File: src/rtl/fetch_pkg.sv
// fetch_pkg: shared types, widths and the fetch-address range check.
package fetch_pkg;
  typedef enum logic {RUN = 1'b0, FAULT = 1'b1} state_t;
  localparam int XLEN = 32;
  localparam int INST_BYTES = 4;
  localparam logic [XLEN-1:0] NOP = 32'h0000_0013;
  // 33-bit sum so a PC near 2^32 cannot wrap into range
  function automatic logic in_range(input logic [XLEN-1:0] pc, input int unsigned mem_bytes);
    return ({1'b0, pc} + 33'd3) < 33'(mem_bytes);
  endfunction
endpackage

File: src/rtl/fetch_if.sv
// fetch_if: memory, decode, redirect and fault signals of the fetch sequencer.
interface fetch_if;
  import fetch_pkg::*;
  logic [XLEN-1:0] imem_pc;
  logic [XLEN-1:0] imem_inst;
  logic out_valid;
  logic out_ready;
  logic [XLEN-1:0] out_inst;
  logic [XLEN-1:0] out_pc;
  logic redirect_valid;
  logic [XLEN-1:0] redirect_pc;
  logic fault;
  logic [XLEN-1:0] fault_pc;
  modport master(output imem_pc, out_valid, out_inst, out_pc, fault, fault_pc,
                 input imem_inst, out_ready, redirect_valid, redirect_pc);
  modport slave(input imem_pc, out_valid, out_inst, out_pc, fault, fault_pc,
                output imem_inst, out_ready, redirect_valid, redirect_pc);
endinterface

File: src/rtl/fetch_fifo.sv
// fetch_fifo: circular fetch queue; flush beats push/pop, output holds when empty.
module fetch_fifo #(
  parameter int WIDTH = 64,
  parameter int DEPTH = 2
) (
  input  logic clk,
  input  logic rst,
  input  logic push,
  input  logic pop,
  input  logic flush,
  input  logic [WIDTH-1:0] din,
  output logic [WIDTH-1:0] dout,
  output logic [$clog2(DEPTH):0] count
);
  localparam int AW = $clog2(DEPTH);
  logic [WIDTH-1:0] mem [DEPTH];
  logic [WIDTH-1:0] hold;
  logic [AW-1:0] wr, rd;
  assign dout = (count != '0) ? mem[rd] : hold;
  always_ff @(posedge clk)
    if (push && !flush) mem[wr] <= din;
  always_ff @(posedge clk or posedge rst)
    if (rst) begin
      wr <= '0;
      rd <= '0;
      count <= '0;
      hold <= '0;
    end else begin
      hold <= dout;
      if (flush) begin
        wr <= '0;
        rd <= '0;
        count <= '0;
      end else begin
        wr <= wr + AW'(push);
        rd <= rd + AW'(pop);
        count <= count + (AW+1)'(push) - (AW+1)'(pop);
      end
    end
endmodule

File: src/rtl/fetch_ctrl.sv
// fetch_ctrl: PC sequencer feeding a fetch queue, with redirect and address-fault handling.
module fetch_ctrl
  import fetch_pkg::*;
#(
  parameter logic [XLEN-1:0] RESET_PC = 32'h0000_0000,
  parameter int DEPTH = 2,
  parameter int unsigned MEM_BYTES = 1600
) (
  input logic clk,
  input logic rst,
  fetch_if.master bus
);
  localparam int CW = $clog2(DEPTH) + 1;
  state_t state, state_n;
  logic [XLEN-1:0] fetch_pc, pc_n, fault_pc_q, fault_pc_n;
  logic fault_q, fault_n, push, pop;
  logic [CW-1:0] count;
  logic [2*XLEN-1:0] dout;
  wire legal_target = (bus.redirect_pc[1:0] == 2'b00) && in_range(bus.redirect_pc, MEM_BYTES);
  assign bus.imem_pc = fetch_pc;
  assign bus.out_valid = count != '0;
  assign {bus.out_pc, bus.out_inst} = dout;
  assign bus.fault = fault_q;
  assign bus.fault_pc = fault_pc_q;
  assign pop = bus.out_valid && bus.out_ready;
  always_comb begin
    state_n = state;
    pc_n = fetch_pc;
    fault_n = fault_q;
    fault_pc_n = fault_pc_q;
    push = 1'b0;
    if (bus.redirect_valid) begin
      pc_n = bus.redirect_pc;
      state_n = legal_target ? RUN : FAULT;
      fault_n = !legal_target;
      fault_pc_n = legal_target ? fault_pc_q : bus.redirect_pc;
    end else if (state == RUN) begin
      if (!in_range(fetch_pc, MEM_BYTES)) begin
        state_n = FAULT;
        fault_n = 1'b1;
        fault_pc_n = fetch_pc;
      end else if ((count < CW'(DEPTH)) || pop) begin
        push = 1'b1;
        pc_n = fetch_pc + XLEN'(INST_BYTES);
      end
    end
  end
  always_ff @(posedge clk or posedge rst)
    if (rst) begin
      state <= RUN;
      fetch_pc <= RESET_PC;
      fault_q <= 1'b0;
      fault_pc_q <= '0;
    end else begin
      state <= state_n;
      fetch_pc <= pc_n;
      fault_q <= fault_n;
      fault_pc_q <= fault_pc_n;
    end
  fetch_fifo #(.WIDTH(2*XLEN), .DEPTH(DEPTH)) u_fifo (
    .clk(clk),
    .rst(rst),
    .push(push),
    .pop(pop),
    .flush(bus.redirect_valid),
    .din({fetch_pc, bus.imem_inst}),
    .dout(dout),
    .count(count)
  );
endmodule
File: src/flat_wrapper.sv
// flat-port wrapper written by rule: the top's interface ports become plain ports
module fetch_ctrl_flat import fetch_pkg::*;
#(
  parameter logic [XLEN-1:0] RESET_PC = 32'h0000_0000,
  parameter int DEPTH = 2,
  parameter int unsigned MEM_BYTES = 1600
)
  (clk, rst, bus_imem_pc, bus_out_valid, bus_out_inst, bus_out_pc, bus_fault, bus_fault_pc, bus_imem_inst, bus_out_ready, bus_redirect_valid, bus_redirect_pc);
  fetch_if bus_i ();
  input logic clk;
  input logic rst;
  output wire logic [$bits(bus_i.imem_pc)-1:0] bus_imem_pc;
  output wire logic [$bits(bus_i.out_valid)-1:0] bus_out_valid;
  output wire logic [$bits(bus_i.out_inst)-1:0] bus_out_inst;
  output wire logic [$bits(bus_i.out_pc)-1:0] bus_out_pc;
  output wire logic [$bits(bus_i.fault)-1:0] bus_fault;
  output wire logic [$bits(bus_i.fault_pc)-1:0] bus_fault_pc;
  input wire logic [$bits(bus_i.imem_inst)-1:0] bus_imem_inst;
  input wire logic [$bits(bus_i.out_ready)-1:0] bus_out_ready;
  input wire logic [$bits(bus_i.redirect_valid)-1:0] bus_redirect_valid;
  input wire logic [$bits(bus_i.redirect_pc)-1:0] bus_redirect_pc;
  assign bus_imem_pc = bus_i.imem_pc;
  assign bus_out_valid = bus_i.out_valid;
  assign bus_out_inst = bus_i.out_inst;
  assign bus_out_pc = bus_i.out_pc;
  assign bus_fault = bus_i.fault;
  assign bus_fault_pc = bus_i.fault_pc;
  assign bus_i.imem_inst = bus_imem_inst;
  assign bus_i.out_ready = bus_out_ready;
  assign bus_i.redirect_valid = bus_redirect_valid;
  assign bus_i.redirect_pc = bus_redirect_pc;
  fetch_ctrl #(.RESET_PC(RESET_PC), .DEPTH(DEPTH), .MEM_BYTES(MEM_BYTES)) u_core (.clk(clk), .rst(rst), .bus(bus_i));
endmodule
File: config.mk
export PLATFORM = asap7
export DESIGN_NAME = fetch_ctrl_flat
export DESIGN_NICKNAME = d
export VERILOG_FILES = /design/src/rtl/fetch_pkg.sv /design/src/rtl/fetch_if.sv /design/src/rtl/fetch_fifo.sv /design/src/rtl/fetch_ctrl.sv /design/src/flat_wrapper.sv
export SDC_FILE = /design/constraint.sdc
export NUM_CORES = 1
export LEC_CHECK = 0
export ABC_CLOCK_PERIOD_IN_PS = 550
export BUFFER_PORTS_ARGS = -buffer_cell BUFx2_ASAP7_75t_R
export CAP_MARGIN = 10
export CELL_PAD_IN_SITES_DETAIL_PLACEMENT = 0
export CELL_PAD_IN_SITES_GLOBAL_PLACEMENT = 1
export CORE_UTILIZATION = 47
export CORNER = TC
export DETAILED_ROUTE_END_ITERATION = 16
export PLACE_DENSITY_LB_ADDON = 0.1
export SKIP_CTS_REPAIR_TIMING = 1
export SLEW_MARGIN = 5
export SYNTH_ARGS = -nofsm -noshare
export SYNTH_HDL_FRONTEND = slang
export SYNTH_SLANG_ARGS = --single-unit
File: constraint.sdc
# times in ps, capacitances in fF
create_clock -name clk -period 550 [get_ports clk]
set_clock_uncertainty 5 [all_clocks]
set_input_delay 82.5 -clock clk [delete_from_list [all_inputs] [get_ports clk]]
set_output_delay 82.5 -clock clk [all_outputs]
set_load 1 [all_outputs]
==> run metrics, run 1 <==
DRT antenna net count=0; Worst-Skew Late Latency=94 ps; final hold vios=0; post-synthesis sequential area ratio=47.0%; P per Cell Area=between 6000 and 7000 mW/mm^2; Die Footprint=just under 500 sq um; die height=22.0 microns; area of the multi-input gates=approximately 80 sq um; Post-synth ARST share=slightly above 50%; TNS Setup=0 ps; top_reg_cell synth=DFFASRHQNx1; reg2reg end=u_core.u_fifo.mem[0][56]$_DFFE_PP_; vias in the first global route=around 12000; starting density of the core=a little under half; GPL Wtd Cong=between 0.5 and 0.6; min Tclk post-route=528 ps; PortBufs=about 200; GR Layer Usage M3=between 20% and 30%; syn_area_per_cell=around 0.13 sq um; ant diodes=0; drt first pass iters=4; Worst-Margin Slew=just under 300 ps; Post-route DRC=0; endpoints failing setup=0; row cnt=73; I/O pin count=approximately 200; Worst slew margin=a little under a tenth; Reg-to-Reg Start=u_core.bus.imem_pc[11]$_DFFE_PP0P_; drt total wl=4230 microns; clk root buf=BUFx4; Post-Syn Area=about 190 sq um; FF+latch area=slightly below 90 sq um; first-pass GRT wire length=between 6000 and 7000 microns; outcome=finished clean; unrepaired setup endpoints after global routing=false; Seq cells post-synth=262; total power=~1.4 mW; leakage=182 nW; Setup crit end kind=register; VDD IR-drop max=between 0.002 and 0.003 V; Filler Cells Inserted=roughly 2300; GR peak layer=M2; hold depth=2; period utilisation layout=96.0%; synthesis-to-layout area growth=15.9%; WS Path Type=reg -> reg; Worst R2R Path Depth=10; Die Wd=roughly 22 microns; Worst Hold Launch=bus_imem_inst[10]; Remaining Overflow, GRT=0; Synth cell types=44; number of nets in the layout=about 1800; crit path launch type=register; fmax=between 1.5 and 2 GHz; Via Count=13400; M4 usage=about 3.2%; CTS Buffer Depth=3; CTS tree=done; max cap viols=0; Required @ worst endpoint=629 ps; CP max FO=37; Worst Hold End=u_core.u_fifo.mem[0][10]$_DFFE_PP_; H-Tree Depth=2; share of layout cells above drive strength 1=between 30% and 40%; area of the core=approximately 390 sq um; post-DR vias/cell=7.14; CTS buffer count=34; Hold WC Path Type=in -> reg; Num Clock Sinks=approximately 260; M2 usage=around 25%; fin. max-slew vios=0; critical path arrival=607 ps; largest net degree at the start of global routing=106; FF-to-FF setup slack=between 20 and 25 ps; Total GRT Usage=10.4%; initial DRC count=253; Synth Warn #=1; DP HPWL=2970 microns; CTS clk-pin slew, worst paths=between 10 and 15 ps; Routed WL per cell=2.26 microns; Post-Syn Instances=between 1000 and 1500
==> worst max-delay path, cell delays in order, from the launching register on <==
cell and delay [ps]:
DFFASRHQNx1 72, OR4x1 46, BUFx3 26, OR3x1 40
OR3x1 53, XNOR2x2 37, AND5x1 50, AND5x2 56
BUFx6f 40, AND2x6 59, NOR2x2 18
==> worst max-delay path by stage <==
| stage | start | end | slack [ps] | cells past startpoint |
|---|---|---|---|---|
| floorplan | u_core.bus.imem_pc[6]$_DFFE_PP0P_ | u_core.u_fifo.mem[0][25]$_DFFE_PP_ | 47 | 12 |
| global placement | u_core.bus.imem_pc[11]$_DFFE_PP0P_ | u_core.u_fifo.mem[0][63]$_DFFE_PP_ | 25 | 10 |
| detailed placement | u_core.bus.imem_pc[11]$_DFFE_PP0P_ | u_core.u_fifo.mem[0][51]$_DFFE_PP_ | 21 | 10 |
| CTS | u_core.bus.imem_pc[11]$_DFFE_PP0P_ | u_core.u_fifo.mem[0][63]$_DFFE_PP_ | 11 | 10 |
| global route | u_core.bus.imem_pc[11]$_DFFE_PP0P_ | u_core.u_fifo.mem[0][50]$_DFFE_PP_ | 10 | 10 |
| finish | u_core.bus.imem_pc[11]$_DFFE_PP0P_ | u_core.u_fifo.mem[0][56]$_DFFE_PP_ | 22 | 10 |
==> final cells by class <==
cell class,instances,share of cell area [%]
tap,146,1.96
tie,134,2.70
timing repair buffer,245,8.81
multi-input combinational,768,36.8
sequential,262,40.6
inverter,262,5.31
clock inverter,3,0.101
clock buffer,56,3.69
==> Yosys cell counts, drive strengths merged, types with 24 or more instances <==
master     number  area share [%]
INV           262             6.1
AO21          150             7.0
DFFASRHQN     134              27
DFFHQN        128              20
OA21          111             6.0
NAND2         105             5.0
OA211         102             6.3
BUF            95             4.1
AOI21          55             3.4
NOR2           41             2.5
AND2           35             1.7
OR4            24             1.3
==> state kept, by name, summed over array words and instances, names as in the netlist <==
| name | count |
|---|---|
| u_core.bus.fault | 1 |
| u_core.u_fifo.wr | 1 |
| u_core.u_fifo.count | 2 |
| u_core.u_fifo.mem | 128 |
| u_core.bus.fault_pc | 32 |
| u_core.u_fifo.rd | 1 |
| u_core.bus.imem_pc | 32 |
| u_core.state | 1 |
| u_core.u_fifo.hold | 64 |
==> logic make-up (layout without fill, tap and decap cells) <==
| logic type | count (synthesis) | in the layout | share of synthesized area (%) |
|---|---|---|---|
| buffers and inverters | 357 | 566 | 10.3 |
| xor gates and xnor gates | 17 | 17 | 1.46 |
| AOI/OAI and AO/OA | 455 | 455 | 25.7 |
| other | 1 | 134 | 0.0233 |
| and+or+nand+nor | 296 | 296 | 15.5 |
| DFF | 262 | 262 | 47.0 |
==> cells in the final DEF (no fill, tap or decap), types with 10 or more instances in the layout <==
cell,instances
OR5x1,13
AND5x1,10
NOR2x1,21
XNOR2x2,16
NOR2x2,20
INVx1,259
AO21x1,150
OA211x2,102
OA21x2,111
OR4x1,24
BUFx3,38
NAND2x1,103
TIEHIx1,134
AOI21x1,55
BUFx2,208
OAI21x1,16
DFFHQNx1,128
AND4x1,11
AND2x2,34
DFFASRHQNx1,134
BUFx8,33
AND3x1,21
OR3x1,21
==> per-layer routing <==
layer	up-vias	routed length (microns)
M1	5110	-
M2	7460	1700
M3	670	2030
M4	152	388
M5	0	115
M6	0	0
M7	-	0
==> report_power, final <==
part,internal (mW),leakage (nW),switching (mW),total [mW]
combinational,0.127,121,0.135,0.262
clock,0.268,10.6,0.202,0.470
sequential,0.596,50.7,0.0261,0.622
total,0.991,182,0.363,1.35
==> per-stage QoR <==
stage | utilization (%) | instance area [sq um] | instances | hold WS (ps) | setup slack [ps]
floorplan | - | 193 | 1521 | 47.2 | 47.5
global placement | 53.1 | 209 | 1815 | 48.5 | 25.3
detailed placement | 53.1 | 209 | 1815 | 48.9 | 20.9
CTS | 55.2 | 217 | 1874 | 3.40 | 11.0
global route | 55.3 | 217 | 1876 | 0.154 | 9.67
finish | 55.3 | 217 | 1876 | 8.90 | 22.1
(Power assumes the default switching activity.)
==> inputs of run 2 (changes only) <==
--- a/config.mk
+++ b/config.mk
@@ -10,8 +10,9 @@
 export CAP_MARGIN = 10
 export CELL_PAD_IN_SITES_DETAIL_PLACEMENT = 0
 export CELL_PAD_IN_SITES_GLOBAL_PLACEMENT = 1
-export CORE_UTILIZATION = 47
+export CORE_UTILIZATION = 48
 export CORNER = TC
+export CTS_BUF_LIST = BUFx8_ASAP7_75t_R
 export DETAILED_ROUTE_END_ITERATION = 16
 export PLACE_DENSITY_LB_ADDON = 0.1
 export SKIP_CTS_REPAIR_TIMING = 1
==> run 2 against run 1 <==
- sequential power is essentially flat
- clock-buffer cell count shrank 13
- non-clock buffer count grew 3
- via count is the same
- die area shrank 1.9%
- critical endpoint is now u_core.u_fifo.mem[1][29]$_DFFE_PP_
- hold slack gained 14 ps
- final area grew 0.17%
- largest cell class unchanged
- largest power group unchanged
==> run metrics, run 2 (synthesis gave the netlist of run 1 again) <==
Filler Cells Inserted=2145; placed cell count=~1800; Reg-to-Reg Start=u_core.bus.imem_pc[11]$_DFFE_PP0P_; Buf/Inv on CP=4; combinational fraction of design power=19.3%; Reg power frac=45.6%; worst setup margin=24.3 ps; post-DR vias/cell=7.13; outcome=finished clean; min Tclk post-route=around 530 ps; Via Count=13400; unrepaired setup endpoints after global routing=false; end-of-flow core utilization=56.8%; M3 WL post-DR=approximately 2000 microns; area of the core=383 sq um; Total GRT Usage=about a tenth; Largest register FFs=128; share of layout cells above drive strength 1=34.7%; fin cells=1879; max cap viols=0; Worst-Skew Late Latency=81 ps; largest registers=u_core.u_fifo.mem x128, u_core.u_fifo.hold x64; Die Wd=about 22 microns; first-pass GRT wire length=6560 microns; Routed WL per cell=roughly 2.2 microns; Critical Path Slowest Stage Cell=DFFASRHQNx1; GPL Wtd Cong=0.581; switching share of power=between 20% and 30%; FF-to-FF setup slack=24 ps; critical path arrival=just under 600 ps; Hold Slack=about 23 ps; Clock Power Share=a little over a third; PortBufs=slightly below 200; clk root buf=BUFx8; row cnt=a little over 70; dpl ws=about 17 ps; Worst slew margin=between 15 and 20%; starting density of the core=roughly half; Crit path top cell by count=BUFx3; CP max FO=24; P per Cell Area=~6300 mW/mm^2; period utilisation layout=95.6%; length of routed M4 wiring=391 microns; drt first pass iters=4; DP HPWL=2910 microns; P_sw=0.367 mW; drt total wl=approximately 4200 microns; Internal Power=0.995 mW; Worst-Margin Slew=263 ps; CTS clk-pin slew, worst paths=~15 ps; fin. max-slew vios=0; Post-route DRC=0; synthesis-to-layout area growth=16.1%; crit path launch type=register; WS Path Type=reg -> reg; die height=~22 microns; most frequent cells in the layout=INVx1 (272), BUFx2 (196), AO21x1 (150); Die Footprint=about 470 sq um; Setup crit end kind=register; Finished Cell Area=approximately 220 sq um; Num Clock Sinks=between 200 and 300; Most flops, register=u_core.u_fifo.mem; endpoints failing setup=0; initial DRC count=approximately 310; CTS tree=done; Hold WC Path Type=in -> reg; CTS buffer count=34; fmax=1.90 GHz; delay-heaviest family, CP=simple AND/OR/NAND/NOR gates; vias in the first global route=12400; largest net degree at the start of global routing=roughly 110; Worst Hold Launch=bus_imem_inst[29]; Worst R2R Path Depth=12; most common cell after layout, fill and taps aside=INVx1; Remaining Overflow, GRT=0; TNS Setup=0 ps; Worst Hold End=u_core.u_fifo.mem[0][29]$_DFFE_PP_; number of nets in the layout=between 1500 and 2000; DRT antenna net count=0; ant diodes=0; leakage=around 180 nW; CP Cell Sequence=OR4x1 -> BUFx3 -> OR3x1 -> OR3x1 -> XNOR2x2 -> AND5x1 -> AND5x2 -> BUFx6f -> BUFx3 -> NAND2x2 -> BUFx3 -> OA21x2; reg2reg end=u_core.u_fifo.mem[1][29]$_DFFE_PP_; Required @ worst endpoint=between 600 and 700 ps; I/O pin count=roughly 200; CP peak stage delay=73 ps; VDD IR-drop max=~0.002 V; CTS Buffer Depth=3; Cell Area, Placed=approximately 210 sq um; total power=between 1 and 1.5 mW; final hold vios=0; hold depth=2; H-Tree Depth=2; M2 wire length=between 1500 and 2000 microns
[run 2: changes by cell type in the layout (fill, tap and decap cells not counted), sizes merged]
| cell | delta |
|---|---|
| INV | +15 |
| BUF | -10 |
[run 2: layout make-up]
class                      count  area (sq um)  share of cell area, %
tap                          144          4.20                   1.93
multi-input combinational    768          80.0                   36.8
clock inverter                18         0.919                  0.422
clock buffer                  43          7.52                   3.46
sequential                   262          88.1                   40.5
tie                          134          5.86                   2.69
timing repair buffer         248          19.4                   8.90
inverter                     262          11.5                   5.30
[run 2: power groups by stage]
stage / combinational (mW) / clock [mW] / sequential [mW]
3_5_place_dp: 0.266 / 0 / 0.636
3_3_place_gp: 0.266 / 0 / 0.635
5_1_grt: 0.281 / 0.503 / 0.625
2_1_floorplan: 0.155 / 0 / 0.635
4_1_cts: 0.267 / 0.484 / 0.622
6_report: 0.264 / 0.477 / 0.622
[run 2: routing by layer]
metal	vias up	part of all wire (%)	global-route usage [%]
M7	-	0	0
M6	0	0	0
M5	0	3.0	2.34
M4	149	9.3	3.06
M3	713	48	20.8
M2	7412	40	25.5
M1	5118	-	-
[run 2: worst max-delay path by stage]
stage / to / depth (start not counted) / slack, ps / start
after global routing: u_core.u_fifo.mem[1][29]$_DFFE_PP_ / 12 / 12 / u_core.bus.imem_pc[11]$_DFFE_PP0P_
after global placement: u_core.u_fifo.mem[0][32]$_DFFE_PP_ / 10 / 26 / u_core.bus.imem_pc[11]$_DFFE_PP0P_
after floorplan: u_core.u_fifo.mem[0][25]$_DFFE_PP_ / 12 / 47 / u_core.bus.imem_pc[6]$_DFFE_PP0P_
after CTS: u_core.u_fifo.mem[0][31]$_DFFE_PP_ / 10 / 13 / u_core.bus.imem_pc[11]$_DFFE_PP0P_
after detailed placement: u_core.u_fifo.mem[0][35]$_DFFE_PP_ / 10 / 17 / u_core.bus.imem_pc[11]$_DFFE_PP0P_
final: u_core.u_fifo.mem[1][29]$_DFFE_PP_ / 12 / 24 / u_core.bus.imem_pc[11]$_DFFE_PP0P_
[run 2: worst reg2reg max path, stage by stage (launching register included)]
cell and delay, ps:
DFFASRHQNx1 73, OR4x1 47, BUFx3 26, OR3x1 40
OR3x1 52, XNOR2x2 37, AND5x1 50, AND5x2 38
BUFx6f 27, BUFx3 26, NAND2x2 9, BUFx3 45
OA21x2 43
==> inputs of run 3 (changes only) <==
--- a/config.mk
+++ b/config.mk
@@ -10,7 +10,7 @@
 export CAP_MARGIN = 10
 export CELL_PAD_IN_SITES_DETAIL_PLACEMENT = 0
 export CELL_PAD_IN_SITES_GLOBAL_PLACEMENT = 1
-export CORE_UTILIZATION = 48
+export CORE_UTILIZATION = 40
 export CORNER = TC
 export CTS_BUF_LIST = BUFx8_ASAP7_75t_R
 export DETAILED_ROUTE_END_ITERATION = 16
==> run 3 against run 2 <==
- clock power is essentially flat
- flip-flop and latch count stayed put
- global-route usage shrank 1.1 points
- clock-buffer cell count is the same
- fmax rose by 1.2%
- die area increased by 18%
- non-clock buffer count down 3
- power grew 0.23%
- final area about the same
- hold slack worse by 4.2 ps
- critical path depth fell by 3
- sequential power about the same
- largest power group unchanged
==> run metrics, run 3 (synthesis gave the netlist of run 1 again) <==
Routed WL per cell=approximately 2.4 microns; CP Cell Sequence=OR4x1 -> OR5x1 -> OR3x1 -> XNOR2x2 -> AND5x1 -> AND5x2 -> NAND2x2 -> BUFx6f -> OA21x2; M2 wire length=between 1500 and 2000 microns; worst setup margin=30.8 ps; outcome=finished clean; H-Tree Depth=2; share of layout cells above drive strength 1=34.7%; PortBufs=roughly 200; most common cell after layout, fill and taps aside=INVx1; first-pass GRT wire length=approximately 6800 microns; drt total wl=around 4500 microns; delay-heaviest family, CP=simple AND/OR/NAND/NOR gates; min Tclk post-route=519 ps; clk root buf=BUFx8; Remaining Overflow, GRT=0; initial DRC count=293; CTS buffer count=34; VDD IR-drop max=about 0.0042 V; Hold Slack=between 15 and 20 ps; fin. max-slew vios=0; Worst R2R Path Depth=9; number of nets in the layout=between 1500 and 2000; crit path launch type=register; Num Clock Sinks=between 200 and 300; max cap viols=0; final hold vios=0; Hold WC Path Type=in -> async; Worst-Margin Slew=roughly 220 ps; synthesis-to-layout area growth=16.1%; Required @ worst endpoint=a little over 600 ps; M3 WL post-DR=a little over 2000 microns; Filler Cells Inserted=approximately 2500; die height=between 20 and 25 microns; TNS Setup=0 ps; leakage=182 nW; Total GRT Usage=a little under a tenth; WS Path Type=reg -> reg; Die Footprint=roughly 560 sq um; Largest register FFs=~130; largest registers=u_core.u_fifo.mem x128, u_core.u_fifo.hold x64; Setup crit end kind=register; FF+latch area=~90 sq um; post-DR vias/cell=7.08; Crit path depth=9; endpoints failing setup=0; length of routed M4 wiring=just under 400 microns; drt first pass iters=4; area of the multi-input gates=about 80 sq um; critical path arrival=between 500 and 600 ps; GPL Wtd Cong=0.549; vias in the first global route=12200; Die Wd=~24 microns; Critical Path Slowest Stage Cell=DFFASRHQNx1; ant diodes=0; row cnt=79; fmax=1.93 GHz; unrepaired setup endpoints after global routing=false; P per Cell Area=~6300 mW/mm^2; Post-route DRC=0; period utilisation layout=a little over nine tenths; I/O pin count=198; Most flops, register=u_core.u_fifo.mem; largest net degree at the start of global routing=roughly 110; CTS tree=done; CP max FO=20; dpl ws=about 42 ps; Buf/Inv on CP=1; CP peak stage delay=between 70 and 80 ps; Worst-Skew Late Latency=83 ps; DRT antenna net count=0; most frequent cells in the layout=INVx1 (270), BUFx2 (196), AO21x1 (150); CTS clk-pin slew, worst paths=15 ps; Worst slew margin=30.6%; Via Count=roughly 13000; DP HPWL=approximately 3100 microns; starting density of the core=between 40% and 50%; area of the core=461 sq um; CTS Buffer Depth=3; FF-to-FF setup slack=between 30 and 40 ps
==> run 3: cell types whose count changed in the layout (fill, tap and decap cells not counted), sizes merged <==
cell and delta:
INV -1, BUF -3
==> run 3: area by class of cell <==
| cell class | instances | area share, % |
|---|---|---|
| clock buffer | 43 | 3.46 |
| clock inverter | 17 | 0.402 |
| inverter | 262 | 5.30 |
| multi-input combinational | 768 | 36.8 |
| sequential | 262 | 40.5 |
| tap | 158 | 2.12 |
| tie | 134 | 2.70 |
| timing repair buffer | 245 | 8.73 |
==> run 3: final timing paths <==
path	endpoint	startpoint
max	u_core.u_fifo.mem[0][20]$_DFFE_PP_	u_core.bus.imem_pc[21]$_DFFE_PP0P_
max in group asynchronous	u_core.u_fifo.hold[51]$_DFF_PP0_	rst
max reg2reg	u_core.u_fifo.mem[0][20]$_DFFE_PP_	u_core.bus.imem_pc[21]$_DFFE_PP0P_
min reg2reg	u_core.u_fifo.mem[0][32]$_DFFE_PP_	u_core.u_fifo.mem[0][32]$_DFFE_PP_
min	u_core.u_fifo.hold[29]$_DFF_PP0_	rst
min in group clk	u_core.u_fifo.mem[0][15]$_DFFE_PP_	bus_imem_inst[15]
==> run 3: routing by layer <==
metal / track usage (%) / vias to the layer above / share of wire, %
M1: - / 5111 / -
M2: 23.5 / 7500 / 43
M3: 17.7 / 620 / 45
M4: 3.38 / 152 / 8.7
M5: 2.25 / 0 / 3.3
M6: 0 / 0 / 0
M7: 0 / - / 0
==> run 3: worst reg2reg max path, delay by kind of cell, from the launching register on <==
kind / cells / stage delay, ps
AOI/OAI and AO/OA: 1 / 40
xor gates and xnor gates: 1 / 38
buffers and inverters: 1 / 40
DFF: 1 / 77
and+or+nand+nor: 6 / 313
==> run 3: metrics by stage <==
step                      utilization, %  std cells  total power [mW]  area, sq um
after floorplan                        -       1521             0.791          193
after global placement              45.4       1829             0.903          209
after detailed placement            45.4       1829             0.903          209
after CTS                           47.2       1889              1.38          217
after global routing                47.2       1889              1.42          217
final                               47.2       1889              1.37          217
==> run 3: power breakdown <==
part | switching [mW] | internal, mW | total (mW) | leakage, nW
clock | 0.209 | 0.270 | 0.480 | 10.9
combinational | 0.136 | 0.128 | 0.264 | 120
sequential | 0.0256 | 0.596 | 0.622 | 50.7
total | 0.371 | 0.994 | 1.37 | 182
